This run uses the IHP SG13G2 PDK with a modified .lib file. The gates' delay, capacitance and power values were changed, so the results differ from those of the original IHP SG13G2. The other PDK files (.lef, .gds, wire RC) are unchanged.

## src/rtl/sr_cmd_pkg.sv

```systemverilog
// Shared encodings and small helpers for the SR command driver.
package sr_cmd_pkg;

  typedef enum logic [1:0] {
    CMD_NOP = 2'b00,
    CMD_SET = 2'b01,
    CMD_CLR = 2'b10,
    CMD_TGL = 2'b11
  } cmd_e;

  typedef enum logic [1:0] {
    ERR_OK      = 2'b00,
    ERR_BAD_IDX = 2'b01,
    ERR_TIMEOUT = 2'b10,
    ERR_INVALID = 2'b11
  } err_e;

  typedef enum logic [1:0] {
    ST_IDLE  = 2'b00,
    ST_DRIVE = 2'b01,
    ST_CHECK = 2'b10,
    ST_RESP  = 2'b11
  } state_e;

  // Context latched at accept and carried to the response.
  typedef struct packed {
    logic target;
    err_e err;
  } ctx_t;

  // Counter width able to hold values 0..max_val, never narrower than 1.
  function automatic int unsigned cnt_width(input int unsigned max_val);
    return (max_val <= 1) ? 1 : $clog2(max_val + 1);
  endfunction

endpackage

```

## src/rtl/sr_cmd_driver_if.sv

```systemverilog
// Request/response handshake between control logic and the SR command driver.
interface sr_cmd_driver_if #(
  parameter int unsigned IDX_W = 2
);
  logic             req_valid;
  logic             req_ready;
  logic [1:0]       req_cmd;
  logic [IDX_W-1:0] req_idx;
  logic             done;
  logic [1:0]       resp_err;
  logic             resp_q;

  modport master (
    output req_valid, req_cmd, req_idx,
    input  req_ready, done, resp_err, resp_q
  );

  modport slave (
    input  req_valid, req_cmd, req_idx,
    output req_ready, done, resp_err, resp_q
  );
endinterface

```

## src/rtl/sr_fb_sync.sv

```systemverilog
// N-bit two-flop synchroniser for flop-bank feedback.
module sr_fb_sync #(
  parameter int unsigned W = 4
) (
  input  logic         CLK,
  input  logic         RST_N,
  input  logic [W-1:0] d,
  output logic [W-1:0] q
);
  logic [W-1:0] meta;

  // Two register stages; reset clears both.
  always_ff @(posedge CLK) begin
    if (!RST_N) begin
      meta <= '0;
      q    <= '0;
    end else begin
      meta <= d;
      q    <= meta;
    end
  end
endmodule

```

## src/rtl/sr_cmd_driver.sv

```systemverilog
// Drives exclusive S/R pulses into an SR flop bank and confirms the result via feedback.
module sr_cmd_driver
  import sr_cmd_pkg::*;
#(
  parameter int unsigned N            = 4,
  parameter int unsigned PULSE_CYCLES = 2,
  parameter int unsigned TIMEOUT      = 8,
  parameter int unsigned IDX_W        = (N > 1) ? $clog2(N) : 1
) (
  input  logic         CLK,
  input  logic         RST_N,
  sr_cmd_driver_if.slave bus,
  output logic [N-1:0] S,
  output logic [N-1:0] R,
  input  logic [N-1:0] Q,
  input  logic [N-1:0] Qn
);

  localparam int unsigned PW = cnt_width(PULSE_CYCLES);
  localparam int unsigned TW = cnt_width(TIMEOUT);

  state_e        state;
  ctx_t          ctx;
  logic [N-1:0]  sel;
  logic [PW-1:0] pcnt;
  logic [TW-1:0] tcnt;
  logic [N-1:0]  qs;
  logic [N-1:0]  qns;

  cmd_e          cmd_c;
  logic [N-1:0]  acc_mask_c;
  logic          bad_idx_c;
  logic          target_c;
  logic          qs_sel_c;
  logic          qns_sel_c;

  sr_fb_sync #(.W(N)) u_sync_q (
    .CLK  (CLK),
    .RST_N(RST_N),
    .d    (Q),
    .q    (qs)
  );

  sr_fb_sync #(.W(N)) u_sync_qn (
    .CLK  (CLK),
    .RST_N(RST_N),
    .d    (Qn),
    .q    (qns)
  );

  // Decode the incoming request and select feedback bits; shifts avoid out-of-range indexing.
  always_comb begin
    cmd_c      = cmd_e'(bus.req_cmd);
    acc_mask_c = N'(1) << bus.req_idx;
    bad_idx_c  = (32'(bus.req_idx) >= N);
    qs_sel_c   = |(qs & sel);
    qns_sel_c  = |(qns & sel);
    target_c   = 1'b0;
    case (cmd_c)
      CMD_SET: target_c = 1'b1;
      CMD_CLR: target_c = 1'b0;
      CMD_TGL: target_c = ~(|(qs & acc_mask_c));
      default: target_c = 1'b0;
    endcase
  end

  // Command FSM with registered S/R, handshake and response outputs.
  always_ff @(posedge CLK) begin
    if (!RST_N) begin
      state         <= ST_IDLE;
      ctx           <= '{target: 1'b0, err: ERR_OK};
      sel           <= '0;
      pcnt          <= '0;
      tcnt          <= '0;
      S             <= '0;
      R             <= '0;
      bus.req_ready <= 1'b1;
      bus.done      <= 1'b0;
      bus.resp_err  <= 2'b00;
      bus.resp_q    <= 1'b0;
    end else begin
      bus.done <= 1'b0;
      case (state)
        ST_IDLE: begin
          if (bus.req_valid && bus.req_ready) begin
            bus.req_ready <= 1'b0;
            pcnt          <= '0;
            tcnt          <= '0;
            ctx.target    <= target_c;
            if (cmd_c == CMD_NOP) begin
              sel     <= acc_mask_c;
              ctx.err <= ERR_OK;
              state   <= ST_RESP;
            end else if (bad_idx_c) begin
              sel     <= '0;
              ctx.err <= ERR_BAD_IDX;
              state   <= ST_RESP;
            end else begin
              sel     <= acc_mask_c;
              ctx.err <= ERR_OK;
              S       <= target_c ? acc_mask_c : '0;
              R       <= target_c ? '0 : acc_mask_c;
              state   <= ST_DRIVE;
            end
          end
        end

        ST_DRIVE: begin
          if (pcnt >= PW'(PULSE_CYCLES - 1)) begin
            S     <= '0;
            R     <= '0;
            tcnt  <= '0;
            state <= ST_CHECK;
          end else begin
            pcnt <= pcnt + PW'(1);
          end
        end

        ST_CHECK: begin
          S <= '0;
          R <= '0;
          if (qs_sel_c == qns_sel_c) begin
            ctx.err <= ERR_INVALID;
            state   <= ST_RESP;
          end else if (qs_sel_c == ctx.target) begin
            ctx.err <= ERR_OK;
            state   <= ST_RESP;
          end else if (tcnt >= TW'(TIMEOUT - 1)) begin
            ctx.err <= ERR_TIMEOUT;
            state   <= ST_RESP;
          end else begin
            tcnt <= tcnt + TW'(1);
          end
        end

        ST_RESP: begin
          bus.done      <= 1'b1;
          bus.resp_err  <= ctx.err;
          bus.resp_q    <= qs_sel_c;
          bus.req_ready <= 1'b1;
          state         <= ST_IDLE;
        end

        default: begin
          S             <= '0;
          R             <= '0;
          bus.req_ready <= 1'b1;
          state         <= ST_IDLE;
        end
      endcase
    end
  end

endmodule

```

## src/flat_wrapper.sv

```systemverilog
// flat-port wrapper written by rule: the top's interface ports become plain ports
module sr_cmd_driver_flat import sr_cmd_pkg::*;
#(
  parameter int unsigned N            = 4,
  parameter int unsigned PULSE_CYCLES = 2,
  parameter int unsigned TIMEOUT      = 8,
  parameter int unsigned IDX_W        = (N > 1) ? $clog2(N) : 1
)
  (CLK, RST_N, S, R, Q, Qn, bus_req_valid, bus_req_cmd, bus_req_idx, bus_req_ready, bus_done, bus_resp_err, bus_resp_q);
  sr_cmd_driver_if #(.IDX_W(IDX_W)) bus_i ();
  input  logic CLK;
  input  logic RST_N;
  output logic [N-1:0] S;
  output logic [N-1:0] R;
  input  logic [N-1:0] Q;
  input  logic [N-1:0] Qn;
  input wire logic [$bits(bus_i.req_valid)-1:0] bus_req_valid;
  input wire logic [$bits(bus_i.req_cmd)-1:0] bus_req_cmd;
  input wire logic [$bits(bus_i.req_idx)-1:0] bus_req_idx;
  output wire logic [$bits(bus_i.req_ready)-1:0] bus_req_ready;
  output wire logic [$bits(bus_i.done)-1:0] bus_done;
  output wire logic [$bits(bus_i.resp_err)-1:0] bus_resp_err;
  output wire logic [$bits(bus_i.resp_q)-1:0] bus_resp_q;
  assign bus_i.req_valid = bus_req_valid;
  assign bus_i.req_cmd = bus_req_cmd;
  assign bus_i.req_idx = bus_req_idx;
  assign bus_req_ready = bus_i.req_ready;
  assign bus_done = bus_i.done;
  assign bus_resp_err = bus_i.resp_err;
  assign bus_resp_q = bus_i.resp_q;
  sr_cmd_driver #(.N(N), .PULSE_CYCLES(PULSE_CYCLES), .TIMEOUT(TIMEOUT), .IDX_W(IDX_W)) u_core (.CLK(CLK), .RST_N(RST_N), .bus(bus_i), .S(S), .R(R), .Q(Q), .Qn(Qn));
endmodule
```

## config.mk

```make
export PLATFORM = ihp-sg13g2
export DESIGN_NAME = sr_cmd_driver_flat
export DESIGN_NICKNAME = d
export VERILOG_FILES = /design/src/rtl/sr_cmd_pkg.sv /design/src/rtl/sr_cmd_driver_if.sv /design/src/rtl/sr_fb_sync.sv /design/src/rtl/sr_cmd_driver.sv /design/src/flat_wrapper.sv
export SDC_FILE = /design/constraint.sdc
export NUM_CORES = 1
export LEC_CHECK = 0
export BUFFER_PORTS_ARGS = -buffer_cell sg13g2_buf_2
export CAP_MARGIN = 15
export CORE_MARGIN = 22
export CORE_UTILIZATION = 51
export DETAILED_ROUTE_END_ITERATION = 12
export GPL_TIMING_DRIVEN = 0
export LIB_FILES = /design/modified/sg13g2_stdcell_typ_1p20V_25C.lib
export PLACE_DENSITY_LB_ADDON = 0.3
export REMOVE_ABC_BUFFERS = 1
export SETUP_SLACK_MARGIN = 0.05
export SYNTH_ARGS = -nofsm -noshare
export SYNTH_HDL_FRONTEND = slang
export SYNTH_HIERARCHICAL = 1
export SYNTH_SLANG_ARGS = --single-unit
```

## constraint.sdc

```tcl
create_clock -name CLK -period 0.8 [get_ports CLK]
set_input_delay 0.04 -clock CLK [delete_from_list [all_inputs] [get_ports CLK]]
set_output_delay 0.04 -clock CLK [all_outputs]
set_load 0.1 [all_outputs]
```

## ihp-sg13g2_excerpts/config.mk

```make
# Some lines of ihp-sg13g2/config.mk
# The design's config.mk overrides what is set with ?=.
export DONT_USE_CELLS += \
sg13g2_lgcp_1 \
sg13g2_sighold \
sg13g2_slgcp_1 \
sg13g2_dfrbp_2
export IO_PLACER_V ?= Metal2
export IO_PLACER_H ?= Metal3
export CORE_MARGIN ?= 17.5
export PLACE_DENSITY ?= 0.65
export MIN_ROUTING_LAYER    ?= Metal2
export MAX_ROUTING_LAYER    ?= Metal5
```

## ihp-sg13g2_excerpts/tech.lef

```lef
# Some lines of ihp-sg13g2/lef/sg13g2_tech.lef
LAYER Metal2
  TYPE ROUTING ;
  DIRECTION VERTICAL ;
  PITCH 0.48 ;
  WIDTH 0.20 ;
END Metal2
LAYER Metal3
  TYPE ROUTING ;
  DIRECTION HORIZONTAL ;
  PITCH 0.42 ;
  WIDTH 0.20 ;
END Metal3
LAYER Metal4
  TYPE ROUTING ;
  DIRECTION VERTICAL ;
  PITCH 0.48 ;
  WIDTH 0.20 ;
END Metal4
LAYER Metal5
  TYPE ROUTING ;
  DIRECTION HORIZONTAL ;
  PITCH 0.42 ;
  WIDTH 0.20 ;
END Metal5
# Some lines of ihp-sg13g2/lef/sg13g2_stdcell.lef
SITE CoreSite
  CLASS CORE ;
  SIZE 0.48 BY 3.78 ;
END CoreSite
```

## ihp-sg13g2_excerpts/setRC.tcl

```tcl
# Some lines of ihp-sg13g2/setRC.tcl
# kohm/um and pF/um, for estimates until the routed wires are extracted.
set_layer_rc -layer Metal2 -resistance 2.53519E-03 -capacitance 1.69121E-04
set_layer_rc -layer Metal3 -resistance 1.54329E-03 -capacitance 1.82832E-04
set_layer_rc -layer Metal4 -resistance 6.31424E-04 -capacitance 1.66454E-04
set_layer_rc -layer Metal5 -resistance 6.84051E-04 -capacitance 8.57431E-05
set_wire_rc -signal -resistance 2.07259E-03 -capacitance 1.73072E-04
set_wire_rc -clock -resistance 2.48603E-03 -capacitance 1.44812E-04
```

## ihp-sg13g2_excerpts/modified/cells.lib

```liberty
/* modified .lib: these are not the original PDK's values */
/* An excerpt, not the whole library; the values are the modified ones that the flow read. Cells:
   for some kinds of gate, the type with the most total area after synthesis of run 1. Some cells of
   the worst setup path after layout of run 1 are included. Some of that path's arcs have their
   delay table, with only the index points near the path's slews and loads. Of an arc's conditions,
   only those that set its delay on the path are kept. Further tables are examples, with their first
   few index points only. Other cells, attributes and tables are omitted. */
/* /design/modified/sg13g2_stdcell_typ_1p20V_25C.lib (modified) */
library (sg13g2_stdcell_typ_1p20V_25C) {
  delay_model : table_lookup;
  capacitive_load_unit (1,pf);
  leakage_power_unit : "1pW";
  time_unit : "1ns";
  voltage_unit : "1V";
  nom_voltage : 1.2;
  power_lut_template (POWER_7x7ds1) {
    variable_1 : input_transition_time;
    variable_2 : total_output_net_capacitance;
  }
  lu_table_template (TIMING_DELAY_7x7ds1) {
    variable_1 : input_net_transition;
    variable_2 : total_output_net_capacitance;
  }
  power_lut_template (passive_POWER_7x1ds1) {
    variable_1 : input_transition_time;
  }
  cell (sg13g2_a221oi_1) {
    area : 14.5152;
    pin (Y) {
      direction : "output";
      function : "!((A1*A2)+(B1*B2)+C1)";
      timing () {
        related_pin : "B2";
        timing_sense : negative_unate;
        timing_type : combinational;
        when : "(A1 * !A2 * B1 * !C1)";
        cell_rise (TIMING_DELAY_7x7ds1) {
          index_1 ("0.0186, 0.0966");
          index_2 ("0.001, 0.0234");
          values ( \
            "0.0633282, 0.181071", \
            "0.0803975, 0.199178" \
          );
        }
      }
    }
    pin (A1) {
      direction : "input";
      capacitance : 0.00444983;
    }
    pin (A2) {
      direction : "input";
      capacitance : 0.00450371;
    }
    pin (B1) {
      direction : "input";
      capacitance : 0.00438679;
    }
    pin (B2) {
      direction : "input";
      capacitance : 0.00453089;
    }
    pin (C1) {
      direction : "input";
      capacitance : 0.00428385;
    }
  }
  cell (sg13g2_a22oi_1) {
    area : 10.8486;
    cell_leakage_power : 199.966;
    pin (Y) {
      direction : "output";
      function : "!((A1*A2)+(B1*B2))";
    }
    pin (A1) {
      direction : "input";
      capacitance : 0.00465542;
    }
    pin (A2) {
      direction : "input";
      capacitance : 0.00464353;
    }
    pin (B1) {
      direction : "input";
      capacitance : 0.0045568;
    }
    pin (B2) {
      direction : "input";
      capacitance : 0.00452309;
    }
  }
  cell (sg13g2_and2_1) {
    area : 9.072;
    cell_leakage_power : 229.809;
    pin (X) {
      direction : "output";
      function : "(A*B)";
      timing () {
        related_pin : "A";
        timing_sense : positive_unate;
        timing_type : combinational;
        cell_rise (TIMING_DELAY_7x7ds1) {
          index_1 ("0.0186, 0.0966");
          index_2 ("0.001, 0.0234");
          values ( \
            "0.053701, 0.109416", \
            "0.0797746, 0.136278" \
          );
        }
      }
      internal_power () {
        related_pin : "B";
        rise_power (POWER_7x7ds1) {
          index_1 ("0.0186, 0.0966, 0.174");
          index_2 ("0.001, 0.0234, 0.039");
          values ( \
            "0.00572132, 0.006016, 0.00601772", \
            "0.00554082, 0.0058046, 0.00587514", \
            "0.00550794, 0.00572782, 0.00575328" \
          );
        }
      }
    }
    pin (A) {
      direction : "input";
      capacitance : 0.00330533;
    }
    pin (B) {
      direction : "input";
      capacitance : 0.00329696;
    }
  }
  cell (sg13g2_buf_1) {
    area : 7.2576;
    cell_leakage_power : 114.73;
    pin (X) {
      direction : "output";
      function : "A";
      timing () {
        related_pin : "A";
        timing_sense : positive_unate;
        timing_type : combinational;
        cell_rise (TIMING_DELAY_7x7ds1) {
          index_1 ("0.0186, 0.0966");
          index_2 ("0.001, 0.0234, 0.039");
          values ( \
            "0.0283295, 0.0657295, 0.0905679", \
            "0.0472954, 0.08506, 0.109939" \
          );
        }
      }
    }
    pin (A) {
      direction : "input";
      capacitance : 0.00242183;
    }
  }
  cell (sg13g2_dfrbpq_1) {
    area : 48.9888;
    cell_leakage_power : 964.875;
    pin (Q) {
      direction : "output";
      function : "IQ";
    }
    pin (CLK) {
      direction : "input";
      capacitance : 0.00276968;
      internal_power () {
        rise_power (passive_POWER_7x1ds1) {
          index_1 ("0.0186, 0.0966, 0.174");
          values ( \
            "0.00916884, 0.00884821, 0.00887013" \
          );
        }
      }
    }
    pin (D) {
      direction : "input";
      capacitance : 0.00141962;
    }
    pin (RESET_B) {
      direction : "input";
      capacitance : 0.00508666;
    }
    ff (IQ,IQN) {
      clear : "RESET_B'";
      clocked_on : "CLK";
      next_state : "D";
    }
  }
  cell (sg13g2_dfrbpq_2) {
    area : 50.8032;
    pin (Q) {
      direction : "output";
      function : "IQ";
      timing () {
        related_pin : "CLK";
        timing_sense : non_unate;
        timing_type : rising_edge;
        cell_rise (TIMING_DELAY_7x7ds1) {
          index_1 ("0.0186, 0.0966, 0.174");
          index_2 ("0.001, 0.0468, 0.078");
          values ( \
            "0.112211, 0.160294, 0.189479", \
            "0.137369, 0.185446, 0.214608", \
            "0.154579, 0.202646, 0.23178" \
          );
        }
      }
    }
    pin (CLK) {
      direction : "input";
      capacitance : 0.00277906;
    }
    pin (D) {
      direction : "input";
      capacitance : 0.00142328;
    }
    pin (RESET_B) {
      direction : "input";
      capacitance : 0.00513072;
    }
    ff (IQ,IQN) {
      clear : "RESET_B'";
      clocked_on : "CLK";
      next_state : "D";
    }
  }
  cell (sg13g2_inv_1) {
    area : 5.4432;
    cell_leakage_power : 74.9738;
    pin (Y) {
      direction : "output";
      function : "!(A)";
      timing () {
        related_pin : "A";
        timing_sense : negative_unate;
        timing_type : combinational;
        cell_rise (TIMING_DELAY_7x7ds1) {
          index_1 ("0.0186, 0.0966");
          index_2 ("0.001, 0.0234, 0.039");
          values ( \
            "0.0127501, 0.0526361, 0.0794449", \
            "0.0246967, 0.078975, 0.106852" \
          );
        }
      }
    }
    pin (A) {
      direction : "input";
      capacitance : 0.00387106;
    }
  }
  cell (sg13g2_mux2_1) {
    area : 18.144;
    cell_leakage_power : 485.288;
    pin (X) {
      direction : "output";
      function : "(!S*A0)+(S*A1)";
      timing () {
        related_pin : "A0";
        timing_sense : positive_unate;
        timing_type : combinational;
        cell_rise (TIMING_DELAY_7x7ds1) {
          index_1 ("0.0186, 0.0966, 0.174");
          index_2 ("0.001, 0.0234, 0.039");
          values ( \
            "0.0629876, 0.119291, 0.154682", \
            "0.0913016, 0.14787, 0.183338", \
            "0.110569, 0.16785, 0.203431" \
          );
        }
      }
    }
    pin (A0) {
      direction : "input";
      capacitance : 0.00280836;
    }
    pin (A1) {
      direction : "input";
      capacitance : 0.00291346;
    }
    pin (S) {
      direction : "input";
      capacitance : 0.00510081;
    }
  }
  cell (sg13g2_nand2_1) {
    area : 7.2576;
    cell_leakage_power : 143.805;
    pin (Y) {
      direction : "output";
      function : "!(A*B)";
    }
    pin (A) {
      direction : "input";
      capacitance : 0.00386715;
    }
    pin (B) {
      direction : "input";
      capacitance : 0.00399068;
    }
  }
  cell (sg13g2_nand3_1) {
    area : 9.072;
    pin (Y) {
      direction : "output";
      function : "!(A*B*C)";
      timing () {
        related_pin : "A";
        timing_sense : negative_unate;
        timing_type : combinational;
        cell_fall (TIMING_DELAY_7x7ds1) {
          index_1 ("0.0186, 0.0966");
          index_2 ("0.001, 0.0234");
          values ( \
            "0.0246006, 0.100936", \
            "0.0388755, 0.121565" \
          );
        }
      }
    }
    pin (A) {
      direction : "input";
      capacitance : 0.00385889;
    }
    pin (B) {
      direction : "input";
      capacitance : 0.00403272;
    }
    pin (C) {
      direction : "input";
      capacitance : 0.00399209;
    }
  }
  cell (sg13g2_nor2_1) {
    area : 7.2576;
    cell_leakage_power : 119.41;
    pin (Y) {
      direction : "output";
      function : "!(A+B)";
      internal_power () {
        related_pin : "B";
        rise_power (POWER_7x7ds1) {
          index_1 ("0.0186, 0.0966, 0.174");
          index_2 ("0.001, 0.0234, 0.039");
          values ( \
            "0.00223291, 0.00265055, 0.00265306", \
            "0.00214952, 0.00239736, 0.00243286", \
            "0.00230356, 0.00237525, 0.00239428" \
          );
        }
      }
    }
    pin (A) {
      direction : "input";
      capacitance : 0.00334475;
    }
    pin (B) {
      direction : "input";
      capacitance : 0.00321097;
    }
  }
  cell (sg13g2_nor2b_2) {
    area : 12.7008;
    pin (Y) {
      direction : "output";
      function : "!(A+!B_N)";
      timing () {
        related_pin : "B_N";
        timing_sense : positive_unate;
        timing_type : combinational;
        cell_rise (TIMING_DELAY_7x7ds1) {
          index_1 ("0.0186, 0.0966, 0.174");
          index_2 ("0.001, 0.0468");
          values ( \
            "0.0636314, 0.173325", \
            "0.094433, 0.204223", \
            "0.114882, 0.225314" \
          );
        }
      }
    }
    pin (A) {
      direction : "input";
      capacitance : 0.00623882;
    }
    pin (B_N) {
      direction : "input";
      capacitance : 0.00294852;
    }
  }
  cell (sg13g2_o21ai_1) {
    area : 9.072;
    cell_leakage_power : 139.304;
    pin (Y) {
      direction : "output";
      function : "!((A1+A2)*B1)";
      timing () {
        related_pin : "A1";
        timing_sense : negative_unate;
        timing_type : combinational;
        cell_rise (TIMING_DELAY_7x7ds1) {
          index_1 ("0.0186, 0.0966, 0.174");
          index_2 ("0.001, 0.0234");
          values ( \
            "0.0387681, 0.129704", \
            "0.055302, 0.148499", \
            "0.0660527, 0.164584" \
          );
        }
      }
    }
    pin (A1) {
      direction : "input";
      capacitance : 0.00337155;
    }
    pin (A2) {
      direction : "input";
      capacitance : 0.0033406;
    }
    pin (B1) {
      direction : "input";
      capacitance : 0.00320963;
    }
  }
  cell (sg13g2_or2_1) {
    area : 9.072;
    cell_leakage_power : 189.577;
    pin (X) {
      direction : "output";
      function : "(A+B)";
      timing () {
        related_pin : "A";
        timing_sense : positive_unate;
        timing_type : combinational;
        cell_rise (TIMING_DELAY_7x7ds1) {
          index_1 ("0.0186, 0.0966, 0.174");
          index_2 ("0.001, 0.0234");
          values ( \
            "0.047348, 0.102766", \
            "0.0785655, 0.134424", \
            "0.0986975, 0.155286" \
          );
        }
      }
    }
    pin (A) {
      direction : "input";
      capacitance : 0.00259219;
    }
    pin (B) {
      direction : "input";
      capacitance : 0.00241198;
    }
  }
  cell (sg13g2_tiehi) {
    area : 7.2576;
    cell_leakage_power : 76.0666;
    pin (L_HI) {
      direction : "output";
      function : "1";
    }
  }
  cell (sg13g2_xnor2_1) {
    area : 14.5152;
    cell_leakage_power : 270.726;
    pin (Y) {
      direction : "output";
      function : "!(A^B)";
      timing () {
        related_pin : "A";
        timing_sense : non_unate;
        timing_type : combinational;
        cell_rise (TIMING_DELAY_7x7ds1) {
          index_1 ("0.0186, 0.0966");
          index_2 ("0.001, 0.0234, 0.039");
          values ( \
            "0.0429729, 0.147268, 0.218314", \
            "0.0647309, 0.172681, 0.244014" \
          );
        }
      }
    }
    pin (A) {
      direction : "input";
      capacitance : 0.00697102;
    }
    pin (B) {
      direction : "input";
      capacitance : 0.0063095;
    }
  }
}
```

# results with the modified .lib
; ---- Use of the excerpt's cells after synthesis of run 1
[synth_cell_usage]
columns = lib_cell, n, area_um2
row1 = dfrbpq_1, 44, 2155.5
row2 = and2_1, 23, 208.7
row3 = nor2_1, 20, 145.2
row4 = a22oi_1, 13, 141.0
row5 = mux2_1, 5, 90.7
row6 = nand2_1, 12, 87.1
row7 = o21ai_1, 6, 54.4
row8 = nand3_1, 4, 36.3
row9 = buf_1, 4, 29.0
row10 = inv_1, 5, 27.2
row11 = or2_1, 3, 27.2
row12 = nor2b_2, 2, 25.4
row13 = tiehi, 3, 21.8
row14 = a221oi_1, 1, 14.5
row15 = xnor2_1, 1, 14.5
row16 = other types (18), 43, 526.2
row17 = total, 189, 3604.7

; ---- Worst setup path after layout of run 1, arc by arc
; Extracted parasitics: loads include the wires, and delays are computed at the effective capacitance, not at the whole load.
[layout_path_start]
path_kind = register to register
launch_clock_arrival_ns = 0.1210
[layout_arcs]
columns = lib_cell, arc, edges, wire_delay_in_ns, input_transition_ns, fanout, load_cap_pF, arc_delay_ns
row1 = dfrbpq_2, CLK->Q, rise->rise, 0.0000, 0.0250, 1, 0.0100, 0.1237
row2 = buf_8, A->X, rise->rise, 0.0000, 0.0233, 3, 0.0132, 0.0359
row3 = nor2b_2, B_N->Y, rise->rise, 0.0001, 0.0116, 2, 0.0111, 0.0849
row4 = buf_1, A->X, rise->rise, 0.0002, 0.0503, 1, 0.0030, 0.0394
row5 = buf_1, A->X, rise->rise, 0.0000, 0.0134, 1, 0.0043, 0.0325
row6 = buf_1, A->X, rise->rise, 0.0000, 0.0152, 1, 0.0059, 0.0357
row7 = buf_2, A->X, rise->rise, 0.0001, 0.0188, 1, 0.0056, 0.0360
row8 = buf_2, A->X, rise->rise, 0.0001, 0.0133, 1, 0.0064, 0.0352
row9 = buf_2, A->X, rise->rise, 0.0001, 0.0140, 1, 0.0052, 0.0344
row10 = buf_2, A->X, rise->rise, 0.0001, 0.0128, 1, 0.0088, 0.0371
row11 = buf_2, A->X, rise->rise, 0.0002, 0.0164, 1, 0.0072, 0.0368
row12 = buf_2, A->X, rise->rise, 0.0001, 0.0149, 1, 0.0098, 0.0386
row13 = nand3_1, A->Y, rise->fall, 0.0001, 0.0176, 1, 0.0074, 0.0462
row14 = a221oi_1, B2->Y, fall->rise, 0.0001, 0.0474, 1, 0.0037, 0.0837
[layout_path_end]
arrival_ns = 0.8221
required_time_ns = 0.8342
slack_ns = 0.0121

# results with the modified .lib
==> Implementation_results.wiki, run 1 <==
{| class="wikitable"
! Metric !! Value
|-
| Total GRT Usage || 0.0571
|-
| PwrDens || 899 nW/um2
|-
| Final setup fails || 0
|-
| Final instance area || 4700 um2
|-
| RSZ-0062 raised after global routing || yes
|-
| Overall via count from detail_route || 1636
|-
| Commonest register cell after synthesis || sg13g2_dfrbpq_1
|-
| Required @ worst endpoint || 0.83 ns
|-
| Achievable clock frequency || 1270 MHz
|-
| Min Clock Period, post-route || 0.788 ns
|-
| Final number of hold-violating endpoints || 0
|-
| Total clock buffers created by CTS || 9
|-
| Vias in the first global route || 1570
|-
| Total DRC errors in the routed layout || 0
|-
| Number of buffers inserted by port buffering || 27
|-
| Cell count after placement || 264
|-
| Setup ws final || 0.0121 ns
|-
| Fraction of layout cells with a size suffix above 1 || 0.241
|-
| Worst slew slack as a fraction of its limit || 0.947
|-
| Die area || 16400 um2
|-
| Placed inst area || 4190 um2
|-
| Commonest non-fill, non-tap cell in the layout || sg13g2_tiehi
|-
| Final total negative setup slack || 0 ns
|-
| Syn. warnings || 6
|-
| Final Slew Violations || 0
|-
| CP Launch Point || u_core/state[1]
|-
| NumNets Final || 324
|-
| DRT iter0 DRCs || 76
|-
| Final wirelength || 6380 um
|-
| CTS H-Tree Depth || 3
|-
| Via-per-instance ratio || 5.26
|-
| Cell at the root of the clock tree || sg13g2_buf_4
|-
| Number of max-fanout violations in the final report || 0
|-
| Placement Rows || 22
|-
| Metal4 WL || 297 um
|-
| Max-cap violations || 0
|-
| Share of power burned in registers || 0.617
|-
| Wl on Metal2 || 3750 um
|-
| Synthesized instance count || 189
|-
| Post-synthesis sequential element count || 44
|-
| Summed instance area of the synthesized netlist || 3610 um2
|-
| Worst supply voltage drop on vdd || 25900 uV
|-
| Hold Path Class || in -> reg
|-
| Sequential cell area fraction in the yosys report || 0.598
|-
| Boundary Pins || 28
|-
| Final cell count without fillers || 311
|-
| Critical path peak fanout || 3
|-
| Vertical die dimension || 128 um
|-
| Synth cell types || 33
|-
| Antenna fix cells || 0
|-
| Reg-to-reg startpoint || u_core/state[1]
|-
| Top cell type's share of synthesized area || 0.598
|-
| Final clock period utilization by the worst path || 0.985
|-
| Placer's final routability congestion estimate || 0.495
|-
| TritonCTS clock tree || done
|-
| Core Box Area || 6950 um2
|-
| Total leakage power || 230 nW
|-
| Run status || finished clean
|-
| Count of cells along the worst register-to-register path || 13
|-
| Skew-Pair Late Insertion Delay || 0.12 ns
|-
| Initial core utilization || 0.519
|-
| Internal cell power || 3.39 mW
|-
| Number of antenna violations at the first check in global routing || 0
|-
| Area overhead of the layout relative to synthesis || 30.4%
|-
| Type of element launching the critical path || flip-flop
|-
| Pin count of the biggest net entering global routing || 9
|-
| Clk pin slew, worst setup/hold paths || 0.02 ns
|-
| Number of buffers on the longest clock path || 2
|-
| Clock share of power || 0.247
|-
| Highest-count cells in the layout ignoring fill and taps || 44 x sg13g2_tiehi, 43 x sg13g2_buf_2, 40 x sg13g2_dfrbpq_1, 31 x sg13g2_buf_1, 23 x sg13g2_and2_1
|-
| Clock net sink count || 44
|-
| Last element of the critical path || u_core/tcnt[0]
|-
| Share of total power consumed by net switching || 0.199
|-
| ANT nets after route || 0
|-
| Metal3 routed WL || 2310 um
|-
| Portion of total power attributed to combinational logic || 0.136
|-
| Measured slew at the worst slew-check pin || 0.133 ns
|-
| Router iterations before antenna repair || 4
|-
| Dpl hpwl || 4410 um
|-
| Post-Synthesis Mean Instance Area || 19.1 um2
|-
| Area contributors post-synth || sg13g2_dfrbpq_1 60%, sg13g2_and2_1 5.8%, sg13g2_nor2_1 4.0%, sg13g2_a22oi_1 3.9%, sg13g2_mux2_1 2.5%
|-
| Power spent charging and discharging nets || 0.842 mW
|-
| Utilization after layout || 0.677
|-
| Worst setup path class || reg -> reg
|-
| Post-detailed-route wirelength per cell || 20.5 um
|-
| Clock skew after layout || 0.00421 ns
|-
| # Taps || 0
|-
| End of the worst register-to-register path || u_core/tcnt[0]
|-
| Worst reg2reg setup slack || 0.01 ns
|-
| Wire length of the first global-routing pass || 9980 um
|-
| Setup crit end kind || flip-flop
|-
| Setup Slack @ Placement || -0.0874 ns
|-
| Die Width || 128 um
|-
| Post-synthesis cell type with the largest combined area || sg13g2_dfrbpq_1
|-
| Critical path arrival || 0.82 ns
|-
| GR Overflow Total || 0
|}
## synthesized netlist by cell type (4+ instances only)
| library cell | count |
|---|---|
| sg13g2_nand4_1 | 5 |
| sg13g2_dfrbpq_1 | 44 |
| sg13g2_mux2_1 | 5 |
| sg13g2_a21oi_1 | 8 |
| sg13g2_nor2_1 | 20 |
| sg13g2_inv_1 | 5 |
| sg13g2_and3_1 | 6 |
| sg13g2_buf_1 | 4 |
| sg13g2_nand3_1 | 4 |
| sg13g2_a22oi_1 | 13 |
| sg13g2_and2_1 | 23 |
| sg13g2_o21ai_1 | 6 |
| sg13g2_nand2_1 | 12 |
## critical path: stages (launching register included)
cell and delay (ns):
sg13g2_dfrbpq_2 0.12, sg13g2_buf_8 0.04, sg13g2_nor2b_2 0.08, sg13g2_buf_1 0.04, sg13g2_buf_1 0.03, sg13g2_buf_1 0.04, sg13g2_buf_2 0.04, sg13g2_buf_2 0.04
sg13g2_buf_2 0.03, sg13g2_buf_2 0.04, sg13g2_buf_2 0.04, sg13g2_buf_2 0.04, sg13g2_nand3_1 0.05, sg13g2_a221oi_1 0.08
## sequential cells by signal (all words and copies together), names as in the netlist
register / count
u_core/R: 4
u_core/S: 4
u_core/bus.done: 1
u_core/bus.req_ready: 1
u_core/bus.resp_err: 2
u_core/bus.resp_q: 1
u_core/ctx: 3
u_core/pcnt: 2
u_core/sel: 4
u_core/state: 2
u_core/tcnt: 4
u_core/u_sync_q/meta: 4
u_core/u_sync_q/q: 4
u_core/u_sync_qn/meta: 4
u_core/u_sync_qn/q: 4
## repair_timing
action	4_1_cts	5_1_grt
endpoints found under the hold margin	0	0
gates cloned	0	0
setup buffers	24	10
setup endpoints to repair	15	17
pin swaps	7	10
gates resized for setup	11	14
hold buffers	0	0
## cells by family after synthesis
logic type,synth area share
buf+inv,0.0221
simple gates,0.245
other cells,0.00604
mux,0.0357
flops,0.598
xor+xnor,0.00403
compound gates,0.0890
## per-layer routing
| metal | track usage | up-vias | share of wire |
|---|---|---|---|
| Metal5 | 0 | - | 0.0034 |
| Metal4 | 0 | 6 | 0.047 |
| Metal3 | 0.0741 | 64 | 0.36 |
| Metal2 | 0.167 | 677 | 0.59 |
| Metal1 | - | 889 | - |
## worst min-delay path by stage
stage	startpoint	end	cells after the start
global placement	Qn[2]	u_core/u_sync_qn/meta[2]	2
floorplan	RST_N	u_core/bus.req_ready	1
global route	Qn[2]	u_core/u_sync_qn/meta[2]	2
detailed placement	Q[1]	u_core/u_sync_q/meta[1]	2
CTS	Qn[2]	u_core/u_sync_qn/meta[2]	2
finish	Q[2]	u_core/u_sync_q/meta[2]	2
## power groups by stage
stage / sequential [mW] / clock [mW] / combinational [mW]
after detailed placement: 2.62 / 0 / 0.453
after global placement: 2.64 / 0 / 0.398
after global routing: 2.62 / 1.14 / 0.625
final: 2.61 / 1.04 / 0.576
after floorplan: 2.69 / 0 / 0.240
after CTS: 2.61 / 1.07 / 0.542
## cell type report
class                   instances  area (um2)
inverters                       5        27.2
repair buffers                 74         664
fillers                       338        2240
tie cells                      44         319
multi-input cells             131        1360
flip-flops and latches         44        2160
clock buffers                  13         167
## metrics by stage
stage	power [mW]	hold WS, ns
final	4.23	0.0218
after global routing	4.38	0.00697
after CTS	4.22	0.0168
after detailed placement	3.08	0.145
after global placement	3.04	0.145
after floorplan	2.93	0.0797
Power figures use the tool's default switching activity.
==> run 2, diff against run 1 <==
--- a/config.mk
+++ b/config.mk
@@ -5,10 +5,11 @@
 export SDC_FILE = /design/constraint.sdc
 export NUM_CORES = 1
 export LEC_CHECK = 0
+export ABC_AREA = 1
 export BUFFER_PORTS_ARGS = -buffer_cell sg13g2_buf_2
 export CAP_MARGIN = 15
 export CORE_MARGIN = 22
-export CORE_UTILIZATION = 51
+export CORE_UTILIZATION = 55
 export DETAILED_ROUTE_END_ITERATION = 12
 export GPL_TIMING_DRIVEN = 0
 export LIB_FILES = /design/modified/sg13g2_stdcell_typ_1p20V_25C.lib
==> constraint.sdc (replaced) <==
create_clock -name CLK -period 1 [get_ports CLK]
set_input_delay 0.05 -clock CLK [delete_from_list [all_inputs] [get_ports CLK]]
set_output_delay 0.05 -clock CLK [all_outputs]
set_load 0.1 [all_outputs]
# results with the modified .lib
==> run 2 against run 1 <==
Critical path depth shrank 6. Synthesized cell count grew 35%. First-iteration DRC count grew 29%. Routed wire length shrank 6.7%. Count of clock-buffer cells in the layout is the same. Cell count grew 8.7%.
==> Implementation_results.wiki, run 2 <==
{| class="wikitable"
! Metric !! Value
|-
| Run status || finished clean
|-
| Vertical die dimension || 129 um (+0.55%)
|-
| Worst path top cell family by delay || compound AO/OA/AOI/OAI gates
|-
| Router iterations before antenna repair || 4 (unchanged)
|-
| Summed instance area of the synthesized netlist || 3950 um2 (+9.7%)
|-
| Pin count of the biggest net entering global routing || 9 (unchanged)
|-
| Final clock period utilization by the worst path || 0.781 (-0.204)
|-
| Hold Path Class || in -> reg
|-
| Total leakage power || 238 nW (+3.4%)
|-
| Post-route worst hold slack || 0.0153 ns (-0.00650 ns)
|-
| Final total negative setup slack || 0 ns (unchanged)
|-
| # Taps || 0 (unchanged)
|-
| Number of max-fanout violations in the final report || 0 (unchanged)
|-
| Core Box Area || 7030 um2 (+1.1%)
|-
| Sequential cell area fraction in the yosys report || 0.545 (-0.0528)
|-
| Metal3 routed WL || 2370 um (+2.9%)
|-
| Commonest non-fill, non-tap cell in the layout || sg13g2_inv_1
|-
| Final wirelength || 5950 um (-6.7%)
|-
| Post-synthesis sequential element count || 44 (unchanged)
|-
| Placer's final routability congestion estimate || 0.493 (-0.36%)
|-
| PwrDens || 861 nW/um2 (-4.2%)
|-
| Max-cap violations || 0 (unchanged)
|-
| Setup ws final || 0.219 ns (+0.207 ns)
|-
| Synth cell types || 26 (-21%)
|-
| CTS H-Tree Depth || 3 (unchanged)
|-
| Die area || 16600 um2 (+1.1%)
|-
| Highest-count cells in the layout ignoring fill and taps || 49 x sg13g2_inv_1, 48 x sg13g2_nand2_1, 44 x sg13g2_dfrbpq_1, 44 x sg13g2_tiehi, 31 x sg13g2_buf_2
|-
| Most used cell, CP || sg13g2_o21ai_1
|-
| Clock net sink count || 44 (unchanged)
|-
| Final number of hold-violating endpoints || 0 (unchanged)
|-
| Post-detailed-route wirelength per cell || 17.6 um (-14%)
|-
| NumNets Final || 351 (+8.3%)
|-
| Top cells by count, synth || 49 x sg13g2_inv_1, 48 x sg13g2_nand2_1, 44 x sg13g2_dfrbpq_1, 23 x sg13g2_nand2_2, 21 x sg13g2_o21ai_1
|-
| Critical path peak fanout || 8 (+5)
|-
| CP cell instances || nor2_2 -> nand2b_1 -> o21ai_1 -> nand2_2 -> o21ai_1 -> nand2_1 -> inv_1
|-
| Metal2 Resource Use GR || 0.147 (-0.0199)
|-
| Syn. warnings || 6 (unchanged)
|-
| Dpl hpwl || 4760 um (+7.8%)
|-
| Setup crit end kind || flip-flop
|-
| Clock skew after layout || 0.00163 ns (-0.00258 ns)
|-
| Metal4 WL || 231 um (-22%)
|-
| Total DRC errors in the routed layout || 0 (unchanged)
|-
| Vias in the first global route || 1668 (+6.2%)
|-
| Clk pin slew, worst setup/hold paths || 0.02 ns (about the same)
|-
| Area overhead of the layout relative to synthesis || 16.0%
|-
| Placed inst area || 4400 um2 (+5.1%)
|-
| Initial core utilization || 0.563 (+0.0437)
|-
| Wire length of the first global-routing pass || 9530 um (-4.5%)
|-
| Critical Path Max Stage Delay || 0.27 ns (+0.15 ns)
|-
| Via-per-instance ratio || 4.90 (-6.9%)
|-
| Post-cts resize count || 0 (-11)
|-
| Worst setup path class || reg -> reg
|-
| Synthesized instance count || 255 (+35%)
|-
| RSZ-0062 raised after global routing || no
|-
| GR Overflow Total || 0 (unchanged)
|-
| Worst supply voltage drop on vdd || 8090 uV (-69%)
|-
| Critical path arrival || 0.83 ns (about the same)
|-
| Skew-Pair Late Insertion Delay || 0.12 ns (about the same)
|-
| Reg-to-reg startpoint || u_core/state[0]
|-
| Boundary Pins || 28 (unchanged)
|-
| Most common cell in the netlist || sg13g2_inv_1
|-
| Antenna fix cells || 0 (unchanged)
|-
| Cell at the root of the clock tree || sg13g2_buf_4
|-
| Number of setup buffers added after CTS || 0 (-100%)
|-
| Final Slew Violations || 0 (unchanged)
|-
| Setup Slack @ Placement || 0.223 ns (+0.310 ns)
|-
| Placement Rows || 22 (unchanged)
|-
| Min Clock Period, post-route || 0.781 ns (-0.00656 ns)
|-
| Area contributors post-synth || sg13g2_dfrbpq_1 55%, sg13g2_nand2_1 8.8%, sg13g2_inv_1 6.7%, sg13g2_nand2_2 6.3%, sg13g2_o21ai_1 4.8%
|-
| Achievable clock frequency || 1280 MHz (+0.84%)
|-
| Worst slew slack as a fraction of its limit || 0.861 (-0.0857)
|-
| Metal3 layer usage reported by global route || 0.0785 (+0.00431)
|-
| Commonest register cell after synthesis || sg13g2_dfrbpq_1
|-
| Die Width || 129 um (+0.55%)
|-
| Final setup fails || 0 (unchanged)
|-
| Number of buffer and inverter stages on the critical path || 1 (-9)
|-
| Max stage delay cell, worst path || sg13g2_o21ai_1
|-
| Number of buffers inserted by port buffering || 27 (unchanged)
|-
| Number of buffers on the longest clock path || 2 (unchanged)
|-
| Fraction of layout cells with a size suffix above 1 || 0.216 (-0.0252)
|-
| Utilization after layout || 0.653 (-0.0245)
|-
| Total GRT Usage || 0.0541 (-0.00303)
|-
| GRT busiest layer || Metal2
|-
| ANT nets after route || 0 (unchanged)
|-
| TritonCTS clock tree || done
|-
| Wl on Metal2 || 3350 um (-11%)
|-
| Number of fill cells in the layout || 373 (+10%)
|-
| Required @ worst endpoint || 1.04 ns (+0.21 ns)
|-
| Overall via count from detail_route || 1655 (+1.2%)
|-
| Measured slew at the worst slew-check pin || 0.348 ns (+0.215 ns)
|-
| Top cell type's share of synthesized area || 0.545 (-0.0528)
|-
| Number of antenna violations at the first check in global routing || 0 (unchanged)
|-
| Total clock buffers created by CTS || 9 (unchanged)
|-
| Grt Metal4 use || 0 (unchanged)
|-
| CP Launch Point || u_core/state[0]
|-
| Final instance area || 4580 um2 (-2.5%)
|-
| Post-Synthesis Mean Instance Area || 15.5 um2 (-19%)
|-
| Min-Delay Startpoint || Q[2]
|-
| Post-synthesis cell type with the largest combined area || sg13g2_dfrbpq_1
|-
| DRT iter0 DRCs || 98 (+29%)
|-
| Type of element launching the critical path || flip-flop
|}
[run 2: metal layers]
metal | up-vias | part of all wire
Metal1 | 933 | -
Metal5 | - | 0
Metal3 | 42 | 0.40
Metal2 | 680 | 0.56
Metal4 | 0 | 0.039
[run 2: path summary, 6_finish.rpt]
path	endpoint	slack, ns	cells after the start
worst max-delay path	u_core/S[3]	0.22	7
worst min-delay path	u_core/u_sync_q/meta[2]	0.02	3
worst max register to register	u_core/S[3]	0.22	7
worst min register to register	u_core/u_sync_qn/q[2]	0.16	2
[run 2: where the power goes]
part | switching, mW | internal [mW] | total (mW)
clock | 0.373 | 0.449 | 0.823
combinational | 0.593 | 0.256 | 0.849
sequential | 0.0983 | 2.18 | 2.27
[run 2: through the flow]
| stage | power [mW] | std cells |
|---|---|---|
| 2_1_floorplan | 2.93 | 289 |
| 3_3_place_gp | 3.09 | 316 |
| 3_5_place_dp | 3.13 | 324 |
| 4_1_cts | 3.97 | 337 |
| 5_1_grt | 4.12 | 338 |
| 6_report | 3.95 | 338 |
[run 2: layout make-up]
type,count,area [um2],area share
clock buffers,13,167,0.0364
inverters,54,307,0.0669
multi-input cells,147,1320,0.287
flip-flops and latches,44,2160,0.470
tie cells,44,319,0.0696
repair buffers,36,319,0.0696
[run 2: kinds of logic after synthesis]
logic type             count (synthesis)  share of synthesized area
flip-flops                            44                      0.545
AND/OR/NAND/NOR                      106                      0.236
other                                  3                    0.00551
buffers and inverters                 61                      0.116
AO/OA/AOI/OAI                         41                     0.0973
[run 2: repair_timing]
| action | 4_1_cts | 5_1_grt |
|---|---|---|
| endpoints found under the setup margin | 0 | 0 |
| endpoints found under the hold margin | 0 | 1 |
| hold buffers | 0 | 1 |
[run 2: worst min-delay path: stages]
cell and delay (ns):
sg13g2_buf_2 0.04, sg13g2_nand2_2 0.02, sg13g2_inv_1 0.01
==> run 3, diff against run 2 <==
--- a/config.mk
+++ b/config.mk
@@ -5,7 +5,7 @@
 export SDC_FILE = /design/constraint.sdc
 export NUM_CORES = 1
 export LEC_CHECK = 0
-export ABC_AREA = 1
+export ABC_AREA = 0
 export BUFFER_PORTS_ARGS = -buffer_cell sg13g2_buf_2
 export CAP_MARGIN = 15
 export CORE_MARGIN = 22
==> constraint.sdc (replaced) <==
create_clock -name CLK -period 0.8 [get_ports CLK]
set_input_delay 0.04 -clock CLK [delete_from_list [all_inputs] [get_ports CLK]]
set_output_delay 0.04 -clock CLK [all_outputs]
set_load 0.1 [all_outputs]
# results with the modified .lib
==> run 3 against run 2 <==
The run now ends with negative setup slack unresolved. Via count shrank 5.2%. Total power grew 6.1%. Maximum frequency shrank 2.5%. Critical path type unchanged. Largest cell class unchanged.
==> Implementation_results.wiki, run 3 (synthesized netlist as in run 1, its figures left out) <==
{| class="wikitable"
! Metric !! Value
|-
| Total GRT Usage || 0.0575 (+0.00341)
|-
| Number of max-fanout violations in the final report || 0 (unchanged)
|-
| Clock share of power || 0.249 (+0.040)
|-
| Combined flip-flop and latch cell area || 2160 um2 (+0.17%)
|-
| Post-detailed-route wirelength per cell || 20.9 um (+19%)
|-
| ANT nets after route || 0 (unchanged)
|-
| Die Width || 125 um (-3.0%)
|-
| Antenna fix cells || 0 (unchanged)
|-
| Worst path top cell family by delay || simple AND/OR/NAND/NOR gates
|-
| Number of buffer and inverter stages on the critical path || 1 (unchanged)
|-
| Via-per-instance ratio || 5.23 (+6.8%)
|-
| Achievable clock frequency || 1250 MHz (-2.5%)
|-
| Setup crit end kind || flip-flop
|-
| Final total negative setup slack || -0.00113 ns (-0.00113 ns)
|-
| Required @ worst endpoint || 0.85 ns (-0.19 ns)
|-
| Hold Path Class || in -> reg
|-
| Final cell count without fillers || 300 (-11%)
|-
| DRT iter0 DRCs || 51 (-48%)
|-
| CP cell instances || and3_1 -> or2_2 -> buf_2 -> nor4_2 -> or4_2 -> mux2_1
|-
| Max-cap violations || 0 (unchanged)
|-
| Number of buffers inserted by port buffering || 27 (unchanged)
|-
| Internal cell power || 3.35 mW (+16%)
|-
| Total clock buffers created by CTS || 9 (unchanged)
|-
| Max stage delay cell, worst path || sg13g2_dfrbpq_2
|-
| Worst setup path class || reg -> reg
|-
| Utilization after layout || 0.717 (+0.0639)
|-
| Metal2 Resource Use GR || 0.165 (+0.0185)
|-
| Pin count of the biggest net entering global routing || 9 (unchanged)
|-
| Vias in the first global route || 1571 (-5.8%)
|-
| Wire length of the first global-routing pass || 9780 um (+2.6%)
|-
| Skew-Pair Late Insertion Delay || 0.12 ns (about the same)
|-
| Area overhead of the layout relative to synthesis || 27.2%
|-
| Grt Metal4 use || 0 (unchanged)
|-
| Number of buffers on the longest clock path || 2 (unchanged)
|-
| Setup ws final || -0.00113 ns (-0.220 ns)
|-
| Number of fill cells in the layout || 290 (-22%)
|-
| Boundary Pins || 28 (unchanged)
|-
| Worst reg2reg setup slack || -0.001 ns (-0.22 ns)
|-
| CTS H-Tree Depth || 3 (unchanged)
|-
| GR Overflow Total || 0 (unchanged)
|-
| Share of power burned in registers || 0.623 (+0.047)
|-
| Failing checks || negative setup slack
|-
| Setup Slack @ Placement || -0.0789 ns (-0.302 ns)
|-
| Final number of hold-violating endpoints || 0 (unchanged)
|-
| Clk pin slew, worst setup/hold paths || 0.03 ns (about the same)
|-
| Placed inst area || 4190 um2 (-4.8%)
|-
| Run status || finished with violations
|-
| Post-layout power || 4.19 mW (+6.1%)
|-
| Critical path arrival || 0.85 ns (+0.02 ns)
|-
| Metal3 layer usage reported by global route || 0.0764 (-0.00206)
|-
| Placement Rows || 21 (-4.5%)
|-
| Die area || 15600 um2 (-5.9%)
|-
| Measured slew at the worst slew-check pin || 0.143 ns (-0.205 ns)
|-
| Commonest non-fill, non-tap cell in the layout || sg13g2_tiehi
|-
| Portion of total power attributed to combinational logic || 0.128 (-0.087)
|-
| GRT busiest layer || Metal2
|-
| Final instance area || 4590 um2 (about the same)
|-
| Overall via count from detail_route || 1569 (-5.2%)
|-
| Final setup fails || 1 (+1)
|-
| TritonCTS clock tree || done
|-
| Router iterations before antenna repair || 4 (unchanged)
|-
| Post-route worst hold slack || 0.0243 ns (+0.00899 ns)
|-
| Initial core utilization || 0.563 (about the same)
|-
| Area of the multi-input gates || 1360 um2 (+3.3%)
|-
| # Taps || 0 (unchanged)
|-
| Total DRC errors in the routed layout || 0 (unchanged)
|-
| Core Box Area || 6400 um2 (-8.9%)
|-
| Highest-count cells in the layout ignoring fill and taps || 44 x sg13g2_tiehi, 42 x sg13g2_dfrbpq_1, 35 x sg13g2_buf_2, 29 x sg13g2_buf_1, 23 x sg13g2_and2_1
|-
| Min Clock Period, post-route || 0.801 ns (+0.0198 ns)
|-
| Clock skew after layout || 0.00412 ns (+0.00249 ns)
|-
| Placer's final routability congestion estimate || 0.492 (-0.18%)
|-
| Cell count after placement || 264 (-19%)
|-
| Critical Path Max Stage Delay || 0.13 ns (-0.14 ns)
|-
| Type of element launching the critical path || flip-flop
|-
| RSZ-0062 raised after global routing || yes
|-
| Clock net sink count || 44 (unchanged)
|-
| Share of total power consumed by net switching || 0.199 (-0.0704)
|-
| Critical path peak fanout || 3 (-5)
|-
| Final clock period utilization by the worst path || 1.00 (+0.220)
|-
| Power spent charging and discharging nets || 0.834 mW (-22%)
|-
| Final Slew Violations || 0 (unchanged)
|-
| Fraction of layout cells with a size suffix above 1 || 0.213 (-0.00264)
|-
| PwrDens || 913 nW/um2 (+6.0%)
|-
| Cell at the root of the clock tree || sg13g2_buf_4
|-
| Total leakage power || 197 nW (-17%)
|-
| NumNets Final || 313 (-11%)
|-
| Worst supply voltage drop on vdd || 6370 uV (-21%)
|-
| Worst slew slack as a fraction of its limit || 0.943 (+0.0817)
|-
| Number of antenna violations at the first check in global routing || 0 (unchanged)
|-
| Dpl hpwl || 4590 um (-3.4%)
|-
| Final wirelength || 6280 um (+5.5%)
|-
| Vertical die dimension || 125 um (-3.0%)
|}
run 3: cell types whose count changed in the layout (fill, tap and decap cells not counted), sizes merged, moves of 13 or more:
| cell | change |
|---|---|
| a22oi | +13 |
| nor2 | +13 |
| inv | -49 |
| o21ai | -15 |
| nand2 | -59 |
| buf | +28 |
| and2 | +25 |
run 3: final timing paths:
check / endpoint / cells after the start / from
worst min-delay path: u_core/u_sync_q/meta[3] / 2 / Q[3]
worst max register to register: u_core/ctx[1] / 6 / u_core/tcnt[0]
worst min register to register: u_core/u_sync_qn/q[2] / 1 / u_core/u_sync_qn/meta[2]
worst max-delay path: u_core/ctx[1] / 6 / u_core/tcnt[0]
run 3: what timing repair did:
action                                  4_1_cts  5_1_grt
setup buffers                                15        8
hold buffers                                  0        0
endpoints found under the setup margin       13       18
gates resized for setup                      11        5
pin swaps                                     7        9
run 3: layer usage:
layer   up-vias  wire length (um)
Metal3       48              2300
Metal4        0               364
Metal5        -                 0
Metal1      868                 -
Metal2      653              3610
run 3: layout make-up:
class | instances | share of cell area
inverter | 5 | 0.00593
multi-input combinational | 131 | 0.297
tie | 44 | 0.0696
timing repair buffer | 63 | 0.121
clock buffer | 13 | 0.0364
sequential | 44 | 0.471
run 3: power by group through the flow:
| stage | combinational [mW] | clock [mW] | sequential [mW] |
|---|---|---|---|
| global placement | 0.396 | 0 | 2.64 |
| detailed placement | 0.452 | 0 | 2.62 |
| finish | 0.535 | 1.04 | 2.61 |
| global route | 0.580 | 1.14 | 2.61 |
| CTS | 0.519 | 1.06 | 2.61 |
| floorplan | 0.240 | 0 | 2.69 |
